$ cat src/rtl/rgb_led_pkg.sv
// -----------------------------------------------------------------------------
// rgb_led_pkg
// Shared definitions for the RGB LED scheduler slice:
//   - state_t           : scheduler FSM states (OFF, WARM, ARB, HOLD)
//   - DUTY_W_DEFAULT    : default duty / PWM counter width
//   - RED, GREEN, BLUE  : slot positions of each colour duty inside one
//                         {red,green,blue} req_rgb entry (in units of DUTY_W)
// -----------------------------------------------------------------------------
package rgb_led_pkg;

    typedef enum logic [1:0] {
        OFF  = 2'b00,
        WARM = 2'b01,
        ARB  = 2'b10,
        HOLD = 2'b11
    } state_t;

    localparam int DUTY_W_DEFAULT = 32'd8;

    localparam int RED   = 32'd2;
    localparam int GREEN = 32'd1;
    localparam int BLUE  = 32'd0;

endpackage

$ cat src/rtl/rgb_pwm_gen.sv
// -----------------------------------------------------------------------------
// rgb_pwm_gen
// Prescaler, PWM frame counter, three duty registers and comparators.
// Ports:
//   hw_clk, rst        clock and synchronous active-high reset
//   clr                restart prescaler and PWM counter at the frame start
//   load               capture load_rgb into the duty registers
//   load_rgb           {red,green,blue} duties to capture
//   hold               scheduler is in HOLD; PWM is forced low otherwise
//   pwm_red/green/blue registered PWM outputs (1 cycle after pwm count)
//   frame_end          high on the last tick of each PWM frame
// -----------------------------------------------------------------------------
module rgb_pwm_gen
    import rgb_led_pkg::*;
#(
    parameter int DUTY_W   = DUTY_W_DEFAULT,
    parameter int PRESCALE = 32'd64
) (
    input  logic                hw_clk,
    input  logic                rst,
    input  logic                clr,
    input  logic                load,
    input  logic [3*DUTY_W-1:0] load_rgb,
    input  logic                hold,
    output logic                pwm_red,
    output logic                pwm_green,
    output logic                pwm_blue,
    output logic                frame_end
);

    localparam int PS_W = (PRESCALE > 32'd1) ? $clog2(PRESCALE) : 32'd1;
    localparam logic [PS_W-1:0]   PS_LAST  = PS_W'(PRESCALE - 32'd1);
    localparam logic [PS_W-1:0]   PS_ONE   = PS_W'(32'd1);
    localparam logic [DUTY_W-1:0] CNT_ONE  = DUTY_W'(32'd1);
    localparam logic [DUTY_W-1:0] CNT_LAST = {DUTY_W{1'b1}};

    logic [PS_W-1:0]   presc_r;
    logic [PS_W-1:0]   presc_nxt_s;
    logic [DUTY_W-1:0] cnt_r;
    logic [DUTY_W-1:0] cnt_nxt_s;
    logic [DUTY_W-1:0] duty_red_r;
    logic [DUTY_W-1:0] duty_green_r;
    logic [DUTY_W-1:0] duty_blue_r;
    logic              tick_s;

    // Next prescaler and PWM count; clr wins so a new slot starts a clean frame.
    always_comb begin
        tick_s      = (presc_r == PS_LAST);
        presc_nxt_s = presc_r;
        cnt_nxt_s   = cnt_r;
        if (clr) begin
            presc_nxt_s = '0;
            cnt_nxt_s   = '0;
        end else if (tick_s) begin
            presc_nxt_s = '0;
            cnt_nxt_s   = cnt_r + CNT_ONE;
        end else begin
            presc_nxt_s = presc_r + PS_ONE;
            cnt_nxt_s   = cnt_r;
        end
    end

    // Counters, duty registers and registered outputs. frame_end is computed
    // from the next counter values so the registered pulse lines up with the
    // last tick of the frame itself rather than trailing it by a cycle.
    always_ff @(posedge hw_clk) begin
        if (rst) begin
            presc_r      <= '0;
            cnt_r        <= '0;
            duty_red_r   <= '0;
            duty_green_r <= '0;
            duty_blue_r  <= '0;
            pwm_red      <= 1'b0;
            pwm_green    <= 1'b0;
            pwm_blue     <= 1'b0;
            frame_end    <= 1'b0;
        end else begin
            presc_r   <= presc_nxt_s;
            cnt_r     <= cnt_nxt_s;
            frame_end <= (presc_nxt_s == PS_LAST) && (cnt_nxt_s == CNT_LAST);
            if (load) begin
                duty_red_r   <= load_rgb[RED*DUTY_W   +: DUTY_W];
                duty_green_r <= load_rgb[GREEN*DUTY_W +: DUTY_W];
                duty_blue_r  <= load_rgb[BLUE*DUTY_W  +: DUTY_W];
            end
            pwm_red   <= hold && (cnt_r < duty_red_r);
            pwm_green <= hold && (cnt_r < duty_green_r);
            pwm_blue  <= hold && (cnt_r < duty_blue_r);
        end
    end

endmodule

$ cat src/rtl/rgb_led_scheduler.sv
// -----------------------------------------------------------------------------
// rgb_led_scheduler
// Time-shares the RGB LED driver between N_REQ requesters: powers up the
// driver current (curr_en), waits WARMUP cycles, then grants the LED
// round-robin in slots of HOLD_FRAMES PWM frames with led_en asserted.
// Ports:
//   hw_clk, rst        clock and synchronous active-high reset
//   req                per-requester level request
//   req_rgb            per-requester {red,green,blue} duties
//   grant              one-hot current owner, zero when none
//   pwm_red/green/blue PWM drive for RGB0PWM/RGB1PWM/RGB2PWM
//   curr_en, led_en    CURREN / RGBLEDEN
//   frame_end          pulse on the last tick of each PWM frame
// -----------------------------------------------------------------------------
module rgb_led_scheduler
    import rgb_led_pkg::*;
#(
    parameter int N_REQ       = 32'd4,
    parameter int DUTY_W      = DUTY_W_DEFAULT,
    parameter int PRESCALE    = 32'd64,
    parameter int HOLD_FRAMES = 32'd16,
    parameter int WARMUP      = 32'd1024
) (
    input  logic                      hw_clk,
    input  logic                      rst,
    input  logic [N_REQ-1:0]          req,
    input  logic [N_REQ*3*DUTY_W-1:0] req_rgb,
    output logic [N_REQ-1:0]          grant,
    output logic                      pwm_red,
    output logic                      pwm_green,
    output logic                      pwm_blue,
    output logic                      curr_en,
    output logic                      led_en,
    output logic                      frame_end
);

    localparam int IDX_W  = $clog2(N_REQ);
    localparam int WARM_W = $clog2(WARMUP + 32'd1);
    localparam int FRM_W  = $clog2(HOLD_FRAMES + 32'd1);
    localparam int ENT_W  = 3 * DUTY_W;
    localparam logic [IDX_W-1:0]  IDX_LAST  = IDX_W'(N_REQ - 32'd1);
    localparam logic [IDX_W-1:0]  IDX_ONE   = IDX_W'(32'd1);
    localparam logic [IDX_W:0]    IDX_WRAP  = (IDX_W + 1)'(N_REQ);
    localparam logic [WARM_W-1:0] WARM_LAST = WARM_W'(WARMUP - 32'd1);
    localparam logic [WARM_W-1:0] WARM_ONE  = WARM_W'(32'd1);
    localparam logic [FRM_W-1:0]  FRM_LAST  = FRM_W'(HOLD_FRAMES - 32'd1);
    localparam logic [FRM_W-1:0]  FRM_ONE   = FRM_W'(32'd1);
    localparam logic [N_REQ-1:0]  ONE_HOT0  = N_REQ'(32'd1);

    state_t            state_r;
    logic [IDX_W-1:0]  ptr_r;
    logic [IDX_W-1:0]  owner_r;
    logic [WARM_W-1:0] warm_cnt_r;
    logic [FRM_W-1:0]  frame_cnt_r;

    logic [N_REQ-1:0]  req_rot_s;
    logic [IDX_W:0]    sel_sum_s;
    logic [IDX_W-1:0]  sel_idx_s;
    logic              sel_found_s;
    logic [IDX_W-1:0]  load_idx_s;
    logic [IDX_W-1:0]  next_ptr_s;
    logic [ENT_W-1:0]  load_rgb_s;
    logic [N_REQ-1:0]  onehot_s;
    logic              any_req_s;
    logic              hold_s;
    logic              clr_s;
    logic              load_s;
    logic              slot_end_s;

    // Round-robin pick: rotate req so the pointer sits at bit 0, then the
    // lowest set bit (downward scan, last hit wins) is the next owner.
    always_comb begin
        req_rot_s   = N_REQ'({req, req} >> ptr_r);
        sel_found_s = 1'b0;
        sel_sum_s   = '0;
        for (int k = N_REQ - 1; k >= 0; k--) begin
            if (req_rot_s[k]) begin
                sel_found_s = 1'b1;
                sel_sum_s   = {1'b0, ptr_r} + (IDX_W + 1)'(k);
            end else begin
                sel_found_s = sel_found_s;
                sel_sum_s   = sel_sum_s;
            end
        end
        if (sel_sum_s >= IDX_WRAP) begin
            sel_idx_s = IDX_W'(sel_sum_s - IDX_WRAP);
        end else begin
            sel_idx_s = sel_sum_s[IDX_W-1:0];
        end
    end

    // Strobes to the PWM generator and slot bookkeeping. Duties come from the
    // new owner in ARB and from the current owner at every frame_end in HOLD.
    always_comb begin
        any_req_s = |req;
        hold_s    = (state_r == HOLD);
        clr_s     = (state_r == ARB) && sel_found_s;
        load_s    = clr_s || (hold_s && frame_end);
        if (state_r == ARB) begin
            load_idx_s = sel_idx_s;
        end else begin
            load_idx_s = owner_r;
        end
        load_rgb_s = req_rgb[load_idx_s*ENT_W +: ENT_W];
        slot_end_s = (frame_cnt_r == FRM_LAST) || !req[owner_r];
        if (owner_r == IDX_LAST) begin
            next_ptr_s = '0;
        end else begin
            next_ptr_s = owner_r + IDX_ONE;
        end
        onehot_s = ONE_HOT0 << sel_idx_s;
    end

    // Scheduler FSM with registered grant / enable outputs.
    always_ff @(posedge hw_clk) begin
        if (rst) begin
            state_r     <= OFF;
            ptr_r       <= '0;
            owner_r     <= '0;
            warm_cnt_r  <= '0;
            frame_cnt_r <= '0;
            grant       <= '0;
            curr_en     <= 1'b0;
            led_en      <= 1'b0;
        end else begin
            case (state_r)
                OFF: begin
                    if (any_req_s) begin
                        state_r    <= WARM;
                        warm_cnt_r <= '0;
                        curr_en    <= 1'b1;
                    end
                end
                WARM: begin
                    if (!any_req_s) begin
                        state_r <= OFF;
                        curr_en <= 1'b0;
                    end else if (warm_cnt_r == WARM_LAST) begin
                        state_r <= ARB;
                    end else begin
                        warm_cnt_r <= warm_cnt_r + WARM_ONE;
                    end
                end
                ARB: begin
                    if (sel_found_s) begin
                        state_r     <= HOLD;
                        owner_r     <= sel_idx_s;
                        frame_cnt_r <= '0;
                        grant       <= onehot_s;
                        led_en      <= 1'b1;
                    end else begin
                        state_r <= OFF;
                        curr_en <= 1'b0;
                    end
                end
                HOLD: begin
                    // Slots only ever end on a frame boundary: no partial frames.
                    if (frame_end) begin
                        if (slot_end_s) begin
                            ptr_r  <= next_ptr_s;
                            grant  <= '0;
                            led_en <= 1'b0;
                            if (any_req_s) begin
                                state_r <= ARB;
                            end else begin
                                state_r <= OFF;
                                curr_en <= 1'b0;
                            end
                        end else begin
                            frame_cnt_r <= frame_cnt_r + FRM_ONE;
                        end
                    end
                end
                default: begin
                    state_r <= OFF;
                    grant   <= '0;
                    curr_en <= 1'b0;
                    led_en  <= 1'b0;
                end
            endcase
        end
    end

    rgb_pwm_gen #(
        .DUTY_W   (DUTY_W),
        .PRESCALE (PRESCALE)
    ) u_pwm (
        .hw_clk    (hw_clk),
        .rst       (rst),
        .clr       (clr_s),
        .load      (load_s),
        .load_rgb  (load_rgb_s),
        .hold      (hold_s),
        .pwm_red   (pwm_red),
        .pwm_green (pwm_green),
        .pwm_blue  (pwm_blue),
        .frame_end (frame_end)
    );

endmodule

$ cat config.mk
export PLATFORM = asap7
export DESIGN_NAME = rgb_led_scheduler
export DESIGN_NICKNAME = d
export VERILOG_FILES = /design/src/rtl/rgb_led_pkg.sv /design/src/rtl/rgb_pwm_gen.sv /design/src/rtl/rgb_led_scheduler.sv
export SDC_FILE = /design/constraint.sdc
export NUM_CORES = 1
export LEC_CHECK = 0
export ABC_AREA = 1
export BUFFER_PORTS_ARGS = -buffer_cell BUFx4_ASAP7_75t_R
export CORE_ASPECT_RATIO = 2
export CORE_MARGIN = 1.5
export CORE_UTILIZATION = 44
export CORNER = TC
export CTS_CLUSTER_SIZE = 14
export DETAILED_ROUTE_END_ITERATION = 10
export HOLD_SLACK_MARGIN = 12.0
export PLACE_DENSITY = 0.68
export SLEW_MARGIN = 5
export SYNTH_ARGS = -nofsm -noshare
export SYNTH_HDL_FRONTEND = slang
export SYNTH_HIERARCHICAL = 1
export SYNTH_MINIMUM_KEEP_SIZE = 0
export SYNTH_SLANG_ARGS = --single-unit
$ cat constraint.sdc
# times in ps, capacitances in fF
create_clock -name hw_clk -period 430 [get_ports hw_clk]
set_input_delay 21.5 -clock hw_clk [delete_from_list [all_inputs] [get_ports hw_clk]]
set_output_delay 21.5 -clock hw_clk [all_outputs]
set_load 2 [all_outputs]
==> results of run 1 <==
[synth_stat cells (8+ instances only)]
master,number
NOR2x1,77
AO21x1,27
OA211x2,8
INVx1,185
NAND2x1,78
BUFx3,11
AOI21x1,136
OA21x2,48
DFFHQNx1,70
AND2x2,21
NAND2x2,16
BUFx2,29
OAI21x1,67
[routing by layer]
| metal | up-vias | share of wire, % | routed length [µm] |
|---|---|---|---|
| M7 | - | 0 | 0 |
| M6 | 0 | 0 | 0 |
| M5 | 0 | 7.2 | 153 |
| M4 | 96 | 5.4 | 114 |
| M3 | 277 | 55 | 1160 |
| M2 | 3645 | 33 | 691 |
| M1 | 2842 | - | - |
[cells by family after synthesis]
kind of cell	count (synthesis)	synth area share, %
AOI/OAI and AO/OA	306	38.5
DFF	70	22.4
xor gates and xnor gates	6	1.06
buffers and inverters	239	14.3
and+or+nand+nor	224	23.7
[flip-flops by register name, indices dropped and copies added, names as in the netlist]
signal	cells
u_pwm/duty_blue_r	8
led_en	1
u_pwm/pwm_blue	1
u_pwm/duty_red_r	8
u_pwm/frame_end	1
u_pwm/duty_green_r	8
u_pwm/pwm_green	1
curr_en	1
state_r	2
u_pwm/pwm_red	1
owner_r	2
u_pwm/presc_r	6
frame_cnt_r	5
grant	4
warm_cnt_r	11
ptr_r	2
u_pwm/cnt_r	8
[path summary, 6_finish.rpt]
check / startpoint / endpoint / slack, ps / cells past startpoint
worst max-delay path: ptr_r[0] / u_pwm/duty_red_r[3] / 19 / 13
worst min register to register: warm_cnt_r[10] / warm_cnt_r[10] / 61 / 1
worst max register to register: ptr_r[0] / u_pwm/duty_red_r[3] / 19 / 13
worst min-delay path: rst / warm_cnt_r[9] / 15 / 3
[repair_timing]
| action | CTS | global route |
|---|---|---|
| endpoints found under the setup margin | 0 | 1 |
| hold buffers | 2 | 0 |
| resized for setup | 0 | 1 |
| setup buffers | 0 | 0 |
| hold endpoints to repair | 20 | 0 |
[power groups by stage]
stage | clock network, µW | registers [µW] | logic [µW]
6_report | 155 | 246 | 386
5_1_grt | 163 | 247 | 407
4_1_cts | 156 | 246 | 388
3_5_place_dp | 0 | 254 | 387
3_3_place_gp | 0 | 254 | 386
2_1_floorplan | 0 | 252 | 331
[worst register-to-register path: stages (launching register included)]
cell and delay, ps:
DFFHQNx2 76, BUFx3 41, AND2x2 32, NOR2x1 12
INVx1 10, NOR2x1 18, NAND2x2 18, AND2x4 24
BUFx3 33, AOI21x1 20, BUFx6f 42, OAI21x1 31
NAND2x2 16, OA211x2 27
[per-stage QoR]
stage,setup slack [ps],std cells
final,18.7,1087
after global routing,3.12,1087
after CTS,16.2,1087
after detailed placement,17.7,1069
after global placement,20.5,1069
after floorplan,48.4,845
[area by class of cell]
| type | instances | area (µm²) |
|---|---|---|
| fill | 1185 | 96.7 |
| multi-input combinational | 536 | 57.7 |
| sequential | 70 | 20.4 |
| timing repair buffer | 129 | 13.3 |
| inverter | 188 | 8.27 |
| tap | 148 | 4.32 |
| clock buffer | 10 | 1.36 |
| clock inverter | 6 | 0.816 |
==> qor.txt, run 1 <==
Synth Warn #: 33
status: finished clean
Top Family by Delay on Critical Path: buffers and inverters
All-Layer GR Usage: 8.59%
wirelength, routed: 2120 µm
vias in the first global route: 6924
Design Power: 787 µW
Tcrit/Tclk final: 95.7%
worst slew pin tran: 121 ps
global-route wire length before repair: 3410 µm
TritonCTS clock tree: done
hpwl dp: 1760 µm
Final setup violation count: 0
Antenna Cells: 0
Placer Congestion: 0.554
Pint: 456 µW
Critical Path RT: 483 ps
vias: 6860
most common cell after layout, fill and taps aside: INVx1
largest cells by area after synthesis: DFFHQNx1, AOI21x1, INVx1, OAI21x1, NAND2x1
Avg Inst Size Synth: 0.108 µm²
Max IR drop VDD: 2.77 mV
Overflow after GRT: 0
Num CTS Buffers: 9
average vias per placed instance: 6.31
Max FO, Critical Path: 24
final hold violation count: 0
Die Y: 23.3 µm
Hold WC Path Type: in -> reg
dpl cell area: 104 µm²
fraction of layout cells with a size suffix above 1: 27.7%
Min Hold Slack: 14.8 ps
Setup CP Type: reg -> reg
commonest non-fill, non-tap cells in the layout: INVx1, AOI21x1, BUFx4
RSZ-0062 raised after global routing: false
layout net count: 1036
Slew Viols, Final: 0
full die area: 308 µm²
NetSw: 331 µW
Clock Skew: 5.01 ps
Clock Latency Late Sink: 66 ps
pin count of the biggest net entering global routing: 50
Worst path slowest cell: DFFHQNx2
clock-pin transition on the worst setup and hold timing paths: 29 ps
Port-buffer cells: 111
PD cells: 7410 mW/mm²
Root Buffer: BUFx4
sequential power share: 31.2%
post-synthesis cell area: 91.1 µm²
starting density of the core: 44.9%
DRC violations left: 0
final critical-path required period: 411 ps
FF+latch count, synth: 70
final core occ: 52.3%
GR M2 Demand/Resource: 15.7%
Core ar.: 203 µm²
CTS sink count: 70
Crit. End Element: flop
I/O pin count: 112
Syn Inst Count: 845
1st-iter DRT viols: 97
logic gate share of total power: 49.1%
H-tree lvl count: 3
worst relative slew slack: 62.2%
Pre-antenna DRT Iters: 4
Area Overhead vs Synth: 16.6%
GRT Max-Usage Layer: M3
FFs w/ async S/R, synth: 0%
crit-path cells: BUFx3, AND2x2, NOR2x1, INVx1, NOR2x1, NAND2x2, AND2x4, BUFx3, AOI21x1, BUFx6f, OAI21x1, NAND2x2, OA211x2
GR Layer Usage M3: 19.7%
clock share of power: 19.7%
Sw Ratio: 42.0%
cell taking the most area after synthesis: DFFHQNx1
post-synth top area share: 22.4%
Max Cap Violations: 0
die width: 13.2 µm
FMAX: 2.43 GHz
clk buf depth: 2
sequential-to-total area share from yosys stat: 22.4%
DRT antenna net count: 0
GRT M4 Usage: 1.89%
Netlist cell types: 35
WP buf/inv: 4
Fin Setup TNS: 0 ps
crit-path max cell delay: 76 ps
wire per inst: 1.95 µm
CP startpoint kind: flop
Placement Rows: 74
LEAKAGE: 0.0940 µW
CP arrival: 465 ps
Most used DFF post-synth: DFFHQNx1
Final Instance Area: 106 µm²
Syn Nets: 947
Power figures use the tool's default switching activity.
==> run 2: changes to the inputs <==
Settings changed: ABC_AREA 1 to unset, PLACE_DENSITY 0.68 to 0.7.
==> run 2 against run 1 <==
Combinational power down 67%. Largest power group is now registers. Largest cell class unchanged. Non-clock buffer count down 9. Count of clock-buffer cells in the layout up 1. Routed wire length down 30%. Worst hold slack worse by 1.1 ps. Via count down 25%.
==> qor.txt, run 2 <==
final critical-path required period: 360 ps
Netlist cell types: 36
register bank with the most flops: warm_cnt_r
Critical Path RT: 488 ps
die width: 11.8 µm
routed length on M3: 835 µm
LEAKAGE: 0.0781 µW
Root Buffer: BUFx4
Die Y: 20.6 µm
Largest register FFs: 11
clock-pin transition on the worst setup and hold timing paths: 25 ps
Area Overhead vs Synth: 22.1%
most frequent cell after synthesis: DFFHQNx1
TritonCTS clock tree: done
Tcrit/Tclk final: 83.8%
Post-CTS Setup Repair Bufs: 0
WP buf/inv: 1
Final Instance Area: 83.2 µm²
Syn Nets: 647
1st-iter DRT viols: 111
status: finished clean
Setup CP Type: reg -> reg
PD cells: 5970 mW/mm²
crit-path cells: NAND2x1, AOI221x1, BUFx3, OA21x2, AOI211x1, AOI21x1, OA211x2
FF+latch count, synth: 70
DRC violations left: 0
clk buf depth: 2
Hold Path Stages: 4
PostCTS Resize Cnt: 0
most common cell after layout, fill and taps aside: BUFx4
wire per inst: 1.92 µm
worst slew pin tran: 133 ps
Synth Warn #: 33
worst r2r src: state_r[0]
FMAX: 2.78 GHz
Clock Skew: 4.53 ps
Hold Crit Start: rst
Num CTS Buffers: 9
Fin Setup TNS: 0 ps
Avg Inst Size Synth: 0.125 µm²
Placement Rows: 64
H-tree lvl count: 3
layout net count: 741
Reg2Reg Depth: 7
M4 routed wirelength: 104 µm
sequential-to-total area share from yosys stat: 30.0%
Top Family by Delay on Critical Path: compound AO/OA/AOI/OAI gates
RSZ-0062 raised after global routing: false
Antenna Cells: 0
Overflow after GRT: 0
pin count of the biggest net entering global routing: 50
worst reg2reg endpoint: u_pwm/duty_green_r[1]
hpwl dp: 1210 µm
worst relative slew slack: 58.4%
setup slack, reg-to-reg: 70 ps
Core ar.: 151 µm²
Worst path slowest cell: DFFHQNx1
Placer Congestion: 0.528
Syn Inst Count: 545
Hold WC Path Type: in -> reg
starting density of the core: 45.1%
final hold violation count: 0
dpl cell area: 81.2 µm²
I/O pin count: 112
DRT antenna net count: 0
Max Cap Violations: 0
Max IR drop VDD: 1.95 mV
wirelength, routed: 1480 µm
Most used DFF post-synth: DFFHQNx1
cell taking the most area after synthesis: DFFHQNx1
full die area: 243 µm²
worst-case hold path end point: warm_cnt_r[3]
vias in the first global route: 5099
WL M2: 452 µm
post-synthesis cell area: 68.1 µm²
post-synth top area share: 30.0%
fraction of layout cells with a size suffix above 1: 43.2%
Port-buffer cells: 111
CTS sink count: 70
commonest non-fill, non-tap cells in the layout: BUFx4, DFFHQNx1, OA21x2
synth cell count leaders: DFFHQNx1, OA21x2, AOI21x1, INVx1, NAND2x1
Pre-antenna DRT Iters: 4
Final setup violation count: 0
Max FO, Critical Path: 49
FFs w/ async S/R, synth: 0%
Slew Viols, Final: 0
Crit. End Element: flop
All-Layer GR Usage: 7.43%
crit-path max cell delay: 92 ps
global-route wire length before repair: 2380 µm
fill count: 825
largest cells by area after synthesis: DFFHQNx1, AOI21x1, OA21x2, OA211x2, AOI211x1
Clock Latency Late Sink: 64 ps
CP arrival: 419 ps
vias: 5145
CP startpoint kind: flop
highest routing layer actually used: M5
average vias per placed instance: 6.67
-- run 2: cells by family (layout without fill, tap and decap cells) --
kind of cell | Yosys count | after routing | share of synthesized area, %
XOR/XNOR | 6 | 6 | 1.41
AO/OA/AOI/OAI | 223 | 223 | 39.9
AND/OR/NAND/NOR | 154 | 154 | 20.7
buffers and inverters | 90 | 188 | 7.60
flip-flops | 70 | 70 | 30.0
adder cells (fa/ha/maj) | 2 | 2 | 0.385
-- run 2: what timing repair did --
| action | CTS | global route |
|---|---|---|
| setup endpoints to repair | 0 | 0 |
| hold endpoints to repair | 11 | 0 |
| hold buffers | 2 | 0 |
-- run 2: final cells by class --
class / count / area (µm²) / share of cell area, %
clock buffer: 11 / 1.56 / 1.88
tap: 128 / 3.73 / 4.49
timing repair buffer: 120 / 12.3 / 14.7
multi-input combinational: 385 / 42.6 / 51.2
sequential: 70 / 20.4 / 24.5
inverter: 53 / 2.35 / 2.82
clock inverter: 4 / 0.321 / 0.386
-- run 2: worst register-to-register path: cells and delay by family (launching register included) --
family          cells  stage delay, ps
simple gates        1              41
compound gates      5             165
flops               1              92
buf+inv             1              57
-- run 2: where the power goes --
part           internal [µW]  leakage, µW  switching (µW)
logic                   68.7       0.0601            60.7
registers                208       0.0155            12.5
clock network           74.6      0.00246            72.0
-- run 2: stage by stage --
| stage | std cells | utilization (%) | power, µW | hold slack (ps) | setup slack [ps] |
|---|---|---|---|---|---|
| after floorplan | 545 | - | 322 | 40.4 | 105 |
| after global placement | 754 | 53.7 | 357 | 59.8 | 88.3 |
| after detailed placement | 754 | 53.7 | 358 | 58.0 | 84.7 |
| after CTS | 771 | 55.0 | 499 | 12.4 | 79.3 |
| after global routing | 771 | 55.0 | 513 | 12.4 | 58.6 |
| final | 771 | 55.0 | 497 | 13.7 | 69.7 |
-- run 2: routing by layer --
layer / vias up / GRT usage (%)
M7: - / 0
M6: 0 / 0
M5: 0 / 3.26
M4: 69 / 2.93
M3: 211 / 17.1
M2: 2717 / 12.4
M1: 2148 / -
-- run 2: worst max path at each step --
stage                           from               endpoint  slack [ps]  cells past startpoint
after floorplan           state_r[1]        u_pwm/frame_end         105                      9
after global placement    state_r[1]  u_pwm/duty_green_r[0]          88                      8
after detailed placement  state_r[1]  u_pwm/duty_green_r[1]          85                      8
after CTS                 state_r[0]  u_pwm/duty_green_r[1]          79                      7
after global routing      state_r[1]  u_pwm/duty_green_r[1]          59                      8
final                     state_r[0]  u_pwm/duty_green_r[1]          70                      7
==> run 3: changes to the inputs <==
Settings changed: PLACE_DENSITY 0.7 to 0.72.
Clock period 430 ps to 302 ps, I/O delays scaled along.
==> run 3 against run 2 <==
The run now ends with setup timing unresolved. Global-route usage grew 0.94 points. Cell area grew 11%. Final cell count grew 12%. Total power grew 50%. Highest routed layer unchanged. Clock power grew 48%. Via count grew 9.9%. Die area is the same. Critical path depth grew 3. Clock skew shrank 0.66 ps. Worst hold slack lost 0.78 ps.
==> qor.txt, run 3 (synthesis results as in run 2) <==
Final setup violation count: 24
Max Cap Violations: 0
Critical Path RT: 354 ps
DRC violations left: 0
routed length on M3: 970 µm
Placer Congestion: 0.535
1st-iter DRT viols: 133
Min Hold Slack: 12.9 ps
LEAKAGE: 0.0951 µW
Hold WC Path Type: in -> reg
final hold violation count: 0
Port-buffer cells: 111
average vias per placed instance: 6.55
hpwl dp: 1290 µm
WL M2: 491 µm
Antenna Cells: 0
I/O pin count: 112
Die Y: 20.6 µm
FF+latch area: 20.4 µm²
M4 routed wirelength: 106 µm
global-route wire length before repair: 2680 µm
Multi-input gate area: 42.6 µm²
clk buf depth: 2
CTS sink count: 70
Placement Rows: 64
TritonCTS clock tree: done
Root Buffer: BUFx4
full die area: 243 µm²
commonest non-fill, non-tap cells in the layout: BUFx4, DFFHQNx1, OA21x2
Largest register FFs: 11
Overflow after GRT: 0
Slew Viols, Final: 0
wirelength, routed: 1660 µm
CP arrival: 364 ps
Num CTS Buffers: 9
CP startpoint kind: flop
clock-pin transition on the worst setup and hold timing paths: 24 ps
PD cells: 8090 mW/mm²
final critical-path required period: 313 ps
Area Overhead vs Synth: 35.5%
wire per inst: 1.92 µm
dpl cells: 794
status: complete, but fails checks
die width: 11.8 µm
vias: 5652
Max FO, Critical Path: 5
Core ar.: 151 µm²
Fin Setup TNS: -138 ps
Tcrit/Tclk final: 103%
Design Power: 747 µW
FMAX: 3.20 GHz
register bank with the most flops: warm_cnt_r
RSZ-0062 raised after global routing: true
Crit. End Element: flop
highest routing layer actually used: M5
Clock Skew: 3.87 ps
worst relative slew slack: 70.1%
Pre-antenna DRT Iters: 6
starting density of the core: 45.1%
worst slew pin tran: 95.6 ps
All-Layer GR Usage: 8.37%
H-tree lvl count: 3
DRT antenna net count: 0
Final Instance Area: 92.3 µm²
fill count: 779
fraction of layout cells with a size suffix above 1: 50.5%
Setup CP Type: reg -> reg
Max IR drop VDD: 4.94 mV
Layout Cells excl Fill: 863
vias in the first global route: 5765
most common cell after layout, fill and taps aside: BUFx4
dpl cell area: 85.4 µm²
setup ws final: -10.6 ps
Clock Latency Late Sink: 63 ps
failing checks: setup timing
pin count of the biggest net entering global routing: 49
layout net count: 832
## run 3: cell types whose count changed in the layout (fill, tap and decap cells not counted), sizes merged
| cell | change |
|---|---|
| BUF | +91 |
| INV | +1 |
## run 3: metal layers
metal	global-route usage, %	up-vias
M2	13.7	2994
M7	0	-
M4	2.25	72
M5	3.49	0
M6	0	0
M1	-	2331
M3	20.4	255
## run 3: timing repair
item,CTS,global route
pin swaps,12,8
resized for setup,10,0
endpoints found under the hold margin,38,3
cloned,4,0
hold buffers,42,3
setup buffers,6,0
endpoints found under the setup margin,24,24
## run 3: critical path: stages, from the launching register on
cell and delay, ps:
DFFHQNx1 63, INVx1 18, AO221x1 36, AOI221x1 23
BUFx6f 27, NOR2x2 23, BUFx24 34, BUFx12f 19
AOI21x1 11, AOI21x1 13, OA211x2 27
## run 3: power by group
group,switching (µW),internal (µW),total (µW)
sequential,13.1,296,309
clock,109,109,218
combinational,99.4,120,220
## run 3: through the flow
step | setup WS [ps] | util, %
final | -10.6 | 61.1
after global routing | -22.9 | 61.1
after CTS | -7.31 | 61.4
after detailed placement | -21.3 | 56.5
after global placement | -10.0 | 56.5
after floorplan | -18.0 | -
## run 3: path summary, 6_finish.rpt
path                            cells past startpoint                     to  slack, ps     startpoint
worst max-delay path                               10  u_pwm/duty_green_r[0]        -11       ptr_r[0]
worst min-delay path                                4    u_pwm/duty_red_r[5]         13    req_rgb[45]
worst max register to register                     10  u_pwm/duty_green_r[0]        -11       ptr_r[0]
worst min register to register                      1          warm_cnt_r[8]         61  warm_cnt_r[8]
## run 3: layout make-up
| class | count | share of cell area (%) |
|---|---|---|
| Multi-Input combinational cell | 385 | 46.2 |
| Timing Repair Buffer | 211 | 23.0 |
| Sequential cell | 70 | 22.1 |
| Tap cell | 128 | 4.04 |
| Inverter | 53 | 2.54 |
| Clock buffer | 11 | 1.69 |
| Clock inverter | 5 | 0.490 |
